===== src/rtl/wb_pkg.sv =====
// wb_pkg: shared definitions for the Wishbone single-transfer initiator.
//   - wb_state_e : initiator FSM encoding (IDLE / BUS / RESP)
//   - RSP_OK/RSP_ERR : values carried on rsp_err
//   - WB_AW_DEF/WB_DW_DEF/WB_TIMEOUT_DEF : default widths and watchdog limit
package wb_pkg;

    typedef enum logic [1:0] {
        ST_IDLE = 2'd0,
        ST_BUS  = 2'd1,
        ST_RESP = 2'd2
    } wb_state_e;

    localparam logic RSP_OK  = 1'b0;
    localparam logic RSP_ERR = 1'b1;

    localparam int unsigned WB_AW_DEF      = 32;
    localparam int unsigned WB_DW_DEF      = 32;
    localparam int unsigned WB_TIMEOUT_DEF = 255;

endpackage


===== src/rtl/wb_watchdog.sv =====
// wb_watchdog: bus-cycle watchdog counter.
// Ports:
//   clk_i, rst_i : clock, asynchronous active-high reset
//   clr_i        : clear the count (held while the initiator is idle)
//   en_i         : count this cycle (initiator is in BUS)
//   expired_o    : this is the TIMEOUT-th enabled cycle since the last clear
// Expiry is combinational so the owner terminates on the same edge that ends
// the TIMEOUT-th cycle, giving a strobe exactly TIMEOUT cycles long.
module wb_watchdog
    import wb_pkg::*;
#(
    parameter int unsigned TIMEOUT = WB_TIMEOUT_DEF
) (
    input  logic clk_i,
    input  logic rst_i,
    input  logic clr_i,
    input  logic en_i,
    output logic expired_o
);

    localparam int unsigned CW = (TIMEOUT < 2) ? 1 : $clog2(TIMEOUT);

    logic [CW-1:0] cnt_q;

    always_ff @(posedge clk_i or posedge rst_i) begin
        if (rst_i) begin
            cnt_q <= '0;
        end else if (clr_i) begin
            cnt_q <= '0;
        end else if (en_i && !expired_o) begin
            cnt_q <= cnt_q + 1'b1;
        end
    end

    // cnt_q holds the number of BUS cycles already completed.
    assign expired_o = en_i && (cnt_q == CW'(TIMEOUT - 1));

endmodule


===== src/rtl/wb_initiator.sv =====
// wb_initiator: Wishbone classic single-transfer bus master.
// Accepts one command on a valid/ready port, runs one read or write cycle,
// and returns read data / error status on a valid/ready response port.
// Optional feature macro: WB_INITIATOR_TIMEOUT_EN (bus watchdog; when
// undefined the BUS state waits indefinitely for ack/err).
// Ports:
//   wb_clk_i, wb_reset_i        : clock, asynchronous active-high reset
//   cmd_valid/cmd_ready         : command handshake (ready only in IDLE)
//   cmd_we/adr/dat/sel          : command fields, sampled at accept only
//   rsp_valid/rsp_ready         : response handshake
//   rsp_dat, rsp_err            : read data (0 for writes/errors), error flag
//   wb_adr_o..wb_stb_o          : registered Wishbone master outputs
//   wb_dat_i, wb_ack_i, wb_err_i: Wishbone responder inputs
module wb_initiator
    import wb_pkg::*;
#(
    parameter int unsigned AW      = WB_AW_DEF,
    parameter int unsigned DW      = WB_DW_DEF,
    parameter int unsigned TIMEOUT = WB_TIMEOUT_DEF
) (
    input  logic            wb_clk_i,
    input  logic            wb_reset_i,
    input  logic            cmd_valid,
    output logic            cmd_ready,
    input  logic            cmd_we,
    input  logic [AW-1:0]   cmd_adr,
    input  logic [DW-1:0]   cmd_dat,
    input  logic [DW/8-1:0] cmd_sel,
    output logic            rsp_valid,
    input  logic            rsp_ready,
    output logic [DW-1:0]   rsp_dat,
    output logic            rsp_err,
    output logic [AW-1:0]   wb_adr_o,
    output logic [DW-1:0]   wb_dat_o,
    output logic            wb_we_o,
    output logic [DW/8-1:0] wb_sel_o,
    output logic            wb_cyc_o,
    output logic            wb_stb_o,
    input  logic [DW-1:0]   wb_dat_i,
    input  logic            wb_ack_i,
    input  logic            wb_err_i
);

    wb_state_e       state_q;
    logic [AW-1:0]   adr_q;
    logic [DW-1:0]   dat_q;
    logic [DW/8-1:0] sel_q;
    logic            we_q;
    logic            cyc_q;
    logic            stb_q;
    logic            rsp_valid_q;
    logic [DW-1:0]   rsp_dat_q;
    logic            rsp_err_q;
    logic            timeout;

`ifdef WB_INITIATOR_TIMEOUT_EN
    // Count held at zero in IDLE so it starts fresh on every BUS entry.
    wb_watchdog #(
        .TIMEOUT (TIMEOUT)
    ) u_watchdog (
        .clk_i     (wb_clk_i),
        .rst_i     (wb_reset_i),
        .clr_i     (state_q == ST_IDLE),
        .en_i      (state_q == ST_BUS),
        .expired_o (timeout)
    );
`else
    logic unused_timeout_cfg;
    assign unused_timeout_cfg = (TIMEOUT == 0);
    assign timeout = 1'b0;
`endif

    assign cmd_ready = (state_q == ST_IDLE);

    always_ff @(posedge wb_clk_i or posedge wb_reset_i) begin
        if (wb_reset_i) begin
            state_q     <= ST_IDLE;
            adr_q       <= '0;
            dat_q       <= '0;
            sel_q       <= '0;
            we_q        <= 1'b0;
            cyc_q       <= 1'b0;
            stb_q       <= 1'b0;
            rsp_valid_q <= 1'b0;
            rsp_dat_q   <= '0;
            rsp_err_q   <= RSP_OK;
        end else begin
            case (state_q)
                ST_IDLE: begin
                    if (cmd_valid) begin
                        adr_q   <= cmd_adr;
                        dat_q   <= cmd_dat;
                        sel_q   <= cmd_sel;
                        we_q    <= cmd_we;
                        cyc_q   <= 1'b1;
                        stb_q   <= 1'b1;
                        state_q <= ST_BUS;
                    end
                end
                ST_BUS: begin
                    if (wb_ack_i || wb_err_i || timeout) begin
                        cyc_q       <= 1'b0;
                        stb_q       <= 1'b0;
                        we_q        <= 1'b0;
                        rsp_valid_q <= 1'b1;
                        state_q     <= ST_RESP;
                        // err (or watchdog) dominates a simultaneous ack
                        if (wb_err_i || timeout) begin
                            rsp_dat_q <= '0;
                            rsp_err_q <= RSP_ERR;
                        end else begin
                            rsp_dat_q <= we_q ? '0 : wb_dat_i;
                            rsp_err_q <= RSP_OK;
                        end
                    end
                end
                ST_RESP: begin
                    // Leaving through RESP keeps stb low for at least one
                    // cycle, so edge-detecting responders see a new strobe.
                    if (rsp_ready) begin
                        rsp_valid_q <= 1'b0;
                        state_q     <= ST_IDLE;
                    end
                end
                default: begin
                    state_q <= ST_IDLE;
                end
            endcase
        end
    end

    assign wb_adr_o  = adr_q;
    assign wb_dat_o  = dat_q;
    assign wb_sel_o  = sel_q;
    assign wb_we_o   = we_q;
    assign wb_cyc_o  = cyc_q;
    assign wb_stb_o  = stb_q;
    assign rsp_valid = rsp_valid_q;
    assign rsp_dat   = rsp_dat_q;
    assign rsp_err   = rsp_err_q;

endmodule


===== config.mk =====
export PLATFORM = asap7
export DESIGN_NAME = wb_initiator
export DESIGN_NICKNAME = d
export VERILOG_FILES = /design/src/rtl/wb_pkg.sv /design/src/rtl/wb_watchdog.sv /design/src/rtl/wb_initiator.sv
export SDC_FILE = /design/constraint.sdc
export NUM_CORES = 1
export LEC_CHECK = 0
export ABC_AREA = 1
export ABC_CLOCK_PERIOD_IN_PS = 238
export BUFFER_PORTS_ARGS = -buffer_cell BUFx2_ASAP7_75t_R
export CELL_PAD_IN_SITES_DETAIL_PLACEMENT = 0
export CELL_PAD_IN_SITES_GLOBAL_PLACEMENT = 1
export CORE_ASPECT_RATIO = 1.1
export CORE_UTILIZATION = 36
export CORNER = BC
export DETAILED_ROUTE_END_ITERATION = 8
export GPL_ROUTABILITY_DRIVEN = 0
export HOLD_SLACK_MARGIN = 2.0
export PLACE_DENSITY = 0.82
export SLEW_MARGIN = 15
export SYNTH_ARGS = -nofsm -noshare
export SYNTH_HDL_FRONTEND = slang
export SYNTH_HIERARCHICAL = 1
export SYNTH_MINIMUM_KEEP_SIZE = 0
export SYNTH_SLANG_ARGS = --single-unit

===== constraint.sdc =====
# times in ps, capacitances in fF
create_clock -name wb_clk_i -period 238 [get_ports wb_clk_i]
set_input_delay 47.6 -clock wb_clk_i [delete_from_list [all_inputs] [get_ports wb_clk_i]]
set_output_delay 47.6 -clock wb_clk_i [all_outputs]
set_load 1 [all_outputs]

**Word-level counts from Yosys, hierarchy flattened**

Cells that the tools add are included.

- Multiplexer cells: 15
- Equal/unequal tests: 5
- Reduce and logical (&&, ||, !) cells: 9

Operator list:

| kind | count |
|---|---|
| $mux 32 | 2 |
| $reduce_and 3->1 | 3 |
| $mux 1 | 6 |
| $mux 2 | 3 |
| $ne 2x2->1 const B | 3 |
| $pmux 1 s2 | 3 |
| $pmux 2 s3 | 1 |
| $reduce_and 2->1 | 2 |
| $reduce_bool 2->1 | 2 |
| $eq 2x1->1 const B | 1 |
| $eq 2x2->1 const B | 1 |
| $logic_not 2->1 | 1 |
| $logic_or 1x1->1 | 1 |

- Input port bits: 107
- Word-level logic and storage cells: 38
- Register bits after elaboration: 106
- Output and inout bits: 106

**Logic depth before layout (Yosys ltp)**

Gate-level depths: netlist (run 1).

- Depth after elaboration: 3
- Gate-level depth with buffers: 6
- Depth with buffers taken out: 5

**Worst setup path before layout (run 1)**

Ideal clock, no wire load.

- Kind: reg-to-reg
- From: register state_q[0]
- To: register adr_q[10], in the netlist wb_adr_o[10]
- Required time: 222.7 ps
- Arrival: 145.5 ps
- Buffers on the path: 2
- Stages on the path, launching flop included: 6
- Path slack: 77.2 ps
- Setup time: 15.3 ps
- Path through: DFFASRHQNx1 NAND2x2 NOR2x2 BUFx3 BUFx4f OAI21x1

- Cells in the longest elaborated chain, start to end: 2

RTL lines:

| element | RTL line | source |
|---|---|---|
| start, declared | wb_initiator.sv:44 | `wb_state_e state_q;` |
| start signal, assigned | wb_initiator.sv:77 | `state_q <= ST_IDLE;` |
| start signal, assigned | wb_initiator.sv:97 | `state_q <= ST_BUS;` |
| start signal, assigned | wb_initiator.sv:106 | `state_q <= ST_RESP;` |
| $logic_not 2->1 | wb_initiator.sv:88 | `case (state_q)` |
| $reduce_and 2->1 (no line) | -- |  |
| end signal, assigned | wb_initiator.sv:91 | `adr_q <= cmd_adr;` |
| end, declared | wb_initiator.sv:45 | `logic [AW-1:0] adr_q;` |

No other way between the ends.
A chain may end at the register's enable or synchronous reset.

**Worst setup path in the final report (run 1)**

- From: register state_q[0]
- To: register adr_q[1], in the netlist wb_adr_o[1]

Same word-level chain as after synthesis.

==> impl_metrics.tcl, run 1 <==
set metrics [dict create \
    status "finished, final reports clean" \
    worstPathArrival_ps 249 \
    port-buffer-count 212 \
    row_count 56 \
    power_mw 3.073 \
    cts-resized-gates 0 \
    die_area_um2 276.1 \
    path_clk_slew_ps 24 \
    finalCriticalPeriod_ps 205.0 \
    drc 0 \
    synth_area_um2 76.90 \
    power_density_nw_per_um2 30560 \
    cts.htree.levels 3 \
    fin_nets 915 \
    via_per_inst 5.557 \
    yosys.cell_count.top_type "OAI21x1" \
    wl_per_cell_um 1.665 \
    nFillCells 1133 \
    netlist_top_cells_area "DFFASRHQNx1 52%, OAI21x1 21%, NAND2x2 8.0%, NAND2x1 7.2%, INVx1 6.1%" \
    grt-ovfl-total 0 \
    finalCritPeriodShare 0.8614 \
    grt_usage 0.06978 \
    ys_types 17 \
    worstHoldPathCells 3 \
    finalWirelength_mm 1.540 \
    root_buffer "BUFx4" \
    dpl-instance-area_um2 98.59 \
    cts_tree "built" \
    crit_path_start_kind "flip-flop" \
    cts_sinks 106 \
    grt_pass1_wl_mm 2.457 \
    floorplan.core_area_um2 209.8 \
    ys.flop_type "DFFASRHQNx1" \
    hold_path_class "in -> reg" \
    required_ps 282 \
    grt_max_degree 51 \
    drive_gt1_frac 0.3555 \
    chipHeight_um 17.33 \
    synth_area_per_cell_um2 0.1550 \
    timing.slew.headroom 0.6599 \
    dp_hpwl_mm 1.206 \
    setup_viol 0 \
    vias 5140 \
    cap_violations 0 \
    ir_drop_mv 5.511 \
    insertion_delay_ps 49 \
    finalSetupTns_ps 0 \
    synth_cells 496 \
    cp_max_fo 50 \
    synth_top_area_share 0.5226 \
    finalClockSkew_ps 2.919 \
    first_pass_iters 3 \
    hold_viol 0 \
    grt_pass1_vias 4983 \
    reg2reg_depth 5 \
    yosysWarnings 32 \
    cts_made_buffers 9 \
    io_pins 213 \
    cp-end-kind "flip-flop" \
    async_reset_ff_frac 1.000 \
    drt_first_iter_violations 60 \
    clock_path_buffers 2 \
    stdcell_area_um2 100.6 \
    ys_ff_latch 106 \
    synth_commonest_cells "138 x OAI21x1, 108 x INVx1, 106 x DFFASRHQNx1" \
    start_util 0.3665 \
    clock.fmax_mhz 4878 \
    p_leak_nw 45.31 \
    worst_pin_slew_ps 108.8 \
    path_class "reg -> reg" \
    yosysTopAreaCell "DFFASRHQNx1" \
    rsz0062_at_grt "no" \
    antenna_cells 0 \
    ys_seq_area_frac 0.5226 \
    ant_nets 0 \
    die_w_um 15.93 \
    area_growth_pct 30.77 \
    slew_viol_final 0 \
]
## what timing repair did
| item | 4_1_cts | 5_1_grt |
|---|---|---|
| endpoints found under the hold margin | 1 | 0 |
| setup buffers | 0 | 0 |
| hold buffers | 1 | 0 |
## final cells by class
class	count	area, µm²	area share
well taps	112	3.266	0.03248
multi-input cells	250	28.52	0.2836
repair buffers	224	17.13	0.1704
clock inverters	4	0.3937	0.003915
tie cells	106	4.636	0.04611
inverters	111	4.928	0.04901
clock buffers	12	1.502	0.01493
flip-flops and latches	106	40.18	0.3996
## cell usage in the layout, fill, tap and decap left out
| cell type | Yosys | layout |
|---|---|---|
| NAND2x1 | 63 | 63 |
| INVx1 | 108 | 107 |
| TIEHIx1 | 1 | 106 |
| BUFx4 | 0 | 9 |
| BUFx2 | 12 | 213 |
| BUFx8 | 0 | 2 |
| AO21x1 | 1 | 1 |
| NAND2x2 | 42 | 42 |
| BUFx3 | 6 | 5 |
| INVx4 | 0 | 1 |
| AND3x1 | 1 | 1 |
| INVx5 | 0 | 3 |
| BUFx24 | 0 | 1 |
| NOR2x2 | 3 | 3 |
| DFFASRHQNx1 | 106 | 106 |
| INVx3 | 1 | 1 |
| NOR2x1 | 2 | 2 |
| BUFx12 | 0 | 1 |
| OAI21x1 | 138 | 138 |
| BUFx6f | 3 | 5 |
| INVx2 | 2 | 3 |
## power breakdown
group	total, mW	internal (mW)	switching, mW
sequential	1.27	1.06	0.209
combinational	1.40	0.590	0.810
clock	0.405	0.170	0.234
total	3.07	1.82	1.25
## routing by layer
metal	global-route usage	wire length, µm	vias up
M7	0	0	-
M6	0	0	0
M5	0.03509	108	0
M4	0.03871	215	111
M3	0.1237	662	314
M2	0.1514	554	2706
M1	-	-	2009
## kinds of logic (layout without fill, tap and decap cells)
group                  count (synthesis)  in the layout  share of synthesized area
AND/OR/NAND/NOR                      111            111                     0.1604
AO/OA/AOI/OAI                        139            139                     0.2105
flip-flops                           106            106                     0.5226
buffers and inverters                139            351                     0.1060
other                                  1            106                  0.0005688
## critical path, cell delays in order (launching register included)
cell,delay [ps]
DFFASRHQNx1,63
NAND2x2,21
NOR2x2,23
BUFx24,35
NAND2x1,23
OAI21x1,10
## path summary, 6_finish.rpt
| kind | end | from | slack (ps) |
|---|---|---|---|
| setup / recovery | wb_adr_o[1] | state_q[0] | 33 |
| min in group asynchronous | wb_dat_o[31] | wb_reset_i | 17 |
| setup reg to reg | wb_adr_o[1] | state_q[0] | 33 |
| hold reg to reg | wb_adr_o[17] | wb_adr_o[17] | 38 |
| max in group asynchronous | wb_adr_o[28] | wb_reset_i | 154 |
| hold / removal | wb_adr_o[4] | cmd_adr[4] | 7 |
## per-stage QoR
stage                 util  cells  hold WS [ps]  setup WS (ps)
finish              0.4792    925         7.338          32.99
global route        0.4792    925         4.010          23.68
CTS                 0.4792    925         5.364          30.59
detailed placement  0.4698    908         37.97          37.32
global placement    0.4698    908         37.66          39.83
floorplan                -    601         36.84          77.21
## flip-flops by register name, indices dropped and copies added, names as in the netlist
signal / cells
rsp_valid: 1
wb_we_o: 1
rsp_dat: 32
wb_stb_o: 1
wb_adr_o: 32
rsp_err: 1
state_q: 2
wb_sel_o: 4
wb_dat_o: 32
No activity file was read; power rests on OpenSTA's default activity.
==> inputs of run 2 (changes only) <==
--- a/config.mk
+++ b/config.mk
@@ -17,9 +17,8 @@
 export GPL_ROUTABILITY_DRIVEN = 0
 export HOLD_SLACK_MARGIN = 2.0
 export PLACE_DENSITY = 0.82
+export RECOVER_POWER = 100
 export SLEW_MARGIN = 15
 export SYNTH_ARGS = -nofsm -noshare
 export SYNTH_HDL_FRONTEND = slang
-export SYNTH_HIERARCHICAL = 1
-export SYNTH_MINIMUM_KEEP_SIZE = 0
 export SYNTH_SLANG_ARGS = --single-unit
==> run 2 against run 1 <==
  * Wire length increased by 0.84%
  * Combinational power decreased by 4%
  * Worst setup slack got worse by 10 ps
  * Critical endpoint is now wb_dat_o[19]
==> impl_metrics.tcl, run 2 <==
set metrics [dict create \
    status "finished, final reports clean" \
    slowest_stage "DFFASRHQNx1" \
    vias 5157 \
    synthAdderAreaFrac 0 \
    p_clk_frac 0.134 \
    r2r_setup_slack_ps 23 \
    async_reset_ff_frac 1.000 \
    switching_share 0.4029 \
    area_growth_pct 27.95 \
    cap_violations 0 \
    cts_made_buffers 9 \
    clock_path_buffers 2 \
    floorplan.core_area_um2 209.8 \
    finalCriticalPeriod_ps 215.2 \
    internal_power_mw 1.808 \
    post-cts-setup-buffers 0 \
    path_class "reg -> reg" \
    grt_max_degree 51 \
    netlist_top_cells_area "DFFASRHQNx1 52%, OAI21x1 21%, NAND2x2 8.0%, NAND2x1 7.2%, INVx1 6.1%" \
    synth_commonest_cells "138 x OAI21x1, 108 x INVx1, 106 x DFFASRHQNx1" \
    cts_tree "built" \
    port-buffer-count 212 \
    p_leak_nw 42.51 \
    ys_ff_latch 106 \
    drc 0 \
    die_w_um 15.93 \
    finalSetupTns_ps 0 \
    first_pass_iters 3 \
    power_density_nw_per_um2 30770 \
    r2r-end "wb_dat_o[19]" \
    insertion_delay_ps 49 \
    hold_slack_ps 7.809 \
    min_to "wb_dat_o[30]" \
    drt_first_iter_violations 94 \
    path_clk_slew_ps 24 \
    ant_nets 0 \
    combPwrFrac 0.447 \
    worstHoldPathCells 3 \
    drive_gt1_frac 0.3137 \
    cp_top_family "simple AND/OR/NAND/NOR gates" \
    yosysTopAreaCell "DFFASRHQNx1" \
    wl_per_cell_um 1.679 \
    grt-ovfl-total 0 \
    row_count 56 \
    min-delay-start "cmd_dat[30]" \
    layout_commonest_cell "BUFx2" \
    timing.slew.headroom 0.3927 \
    worstPathArrival_ps 260 \
    via_per_inst 5.575 \
    root_buffer "BUFx4" \
    synth_cells 496 \
    power_mw 3.027 \
    cts-resized-gates 0 \
    ys.flop_type "DFFASRHQNx1" \
    grt_pass1_wl_mm 2.457 \
    crit_path_start_kind "flip-flop" \
    power.switching_mw 1.220 \
    hold_path_class "in -> reg" \
    required_ps 283 \
    most-common-layout-cells "218 x BUFx2, 138 x OAI21x1, 110 x INVx1" \
    cp-end-kind "flip-flop" \
    finalClockSkew_ps 3.155 \
    nFillCells 1154 \
    chipHeight_um 17.33 \
    seq_area_um2 40.18 \
    multi_input_area_um2 26.71 \
    seq_power_share 0.419 \
    dpl-instance-area_um2 98.59 \
    clock.fmax_mhz 4647 \
    antenna_cells 0 \
    synth_xor_area_frac 0 \
    synth_comb_area_leader "compound AO/OA/AOI/OAI gates" \
    yosysWarnings 1 \
    grt_pass1_vias 4983 \
    ys_seq_area_frac 0.5226 \
    synth_area_per_cell_um2 0.1550 \
    ir_drop_mv 5.883 \
    yosys.cell_count.top_type "OAI21x1" \
    rr_startpoint "state_q[1]" \
    final_cells 925 \
    dpl.cell_count 908 \
    finalCritPeriodShare 0.9043 \
    reg2reg_depth 5 \
    finalWirelength_mm 1.553 \
    dp_hpwl_mm 1.206 \
    setup_viol 0 \
    cts_sinks 106 \
    start_util 0.3665 \
    hold_viol 0 \
    io_pins 213 \
    fin_ws_ps 22.78 \
    cts.htree.levels 3 \
    final_util 0.4689 \
    synth_top_area_share 0.5226 \
    synth_compound_area_frac 0.2105 \
    grt_usage 0.06978 \
    critical-path-max-stage-delay_ps 59 \
    cp_max_fo 44 \
    hold_buffers 1 \
    path_buf_inv 1 \
    path_cells "NAND2x2, NOR2x2, BUFx3, NAND2x1, OAI21x1" \
    stdcell_area_um2 98.39 \
    slew_viol_final 0 \
    ys_types 17 \
    die_area_um2 276.1 \
    synth_simple_gate_area_frac 0.1604 \
    worst_pin_slew_ps 194.3 \
    synth_area_um2 76.90 \
    fin_nets 915 \
    pre_cts_ws_ps 37.32 \
    rsz0062_at_grt "no" \
]
-- run 2: cell counts after synthesis --
Identical to the previous run, type by type.
-- run 2: metal layers --
layer	GRT usage	vias to the layer above	wire (µm)
M7	0	-	0
M6	0	0	0
M5	0.03509	0	108
M4	0.03871	111	217
M3	0.1237	335	665
M2	0.1514	2702	561
M1	-	2009	-
-- run 2: cells by family after synthesis --
logic type / count (synthesis)
and+or+nand+nor: 111
other: 1
buffers and inverters: 139
AOI/OAI and AO/OA: 139
DFF: 106
-- run 2: area by class of cell --
type,count,share of cell area
clock inverters,4,0.004001
clock buffers,12,0.01526
well taps,112,0.03320
repair buffers,224,0.1710
flip-flops and latches,106,0.4084
tie cells,106,0.04713
inverters,111,0.04950
multi-input cells,250,0.2715
-- run 2: power by group through the flow --
stage | Clock [mW] | Sequential (mW) | Combinational, mW
final | 0.405 | 1.27 | 1.35
after floorplan | 0 | 1.27 | 0.997
after detailed placement | 0 | 1.29 | 1.42
after global placement | 0 | 1.29 | 1.41
after CTS | 0.415 | 1.27 | 1.42
after global routing | 0.433 | 1.29 | 1.44
-- run 2: worst max-delay path by stage --
stage | from | endpoint | slack (ps) | depth (start not counted)
floorplan | state_q[0] | wb_adr_o[10] | 77 | 5
global placement | wb_err_i | rsp_valid | 40 | 5
detailed placement | wb_err_i | state_q[1] | 37 | 5
CTS | state_q[0] | cmd_ready | 31 | 3
global route | state_q[1] | wb_dat_o[27] | 13 | 5
finish | state_q[1] | wb_dat_o[19] | 23 | 5
-- run 2: worst min-delay path, stage by stage --
cell and delay, ps:
BUFx2 11, NAND2x1 9, OAI21x1 6
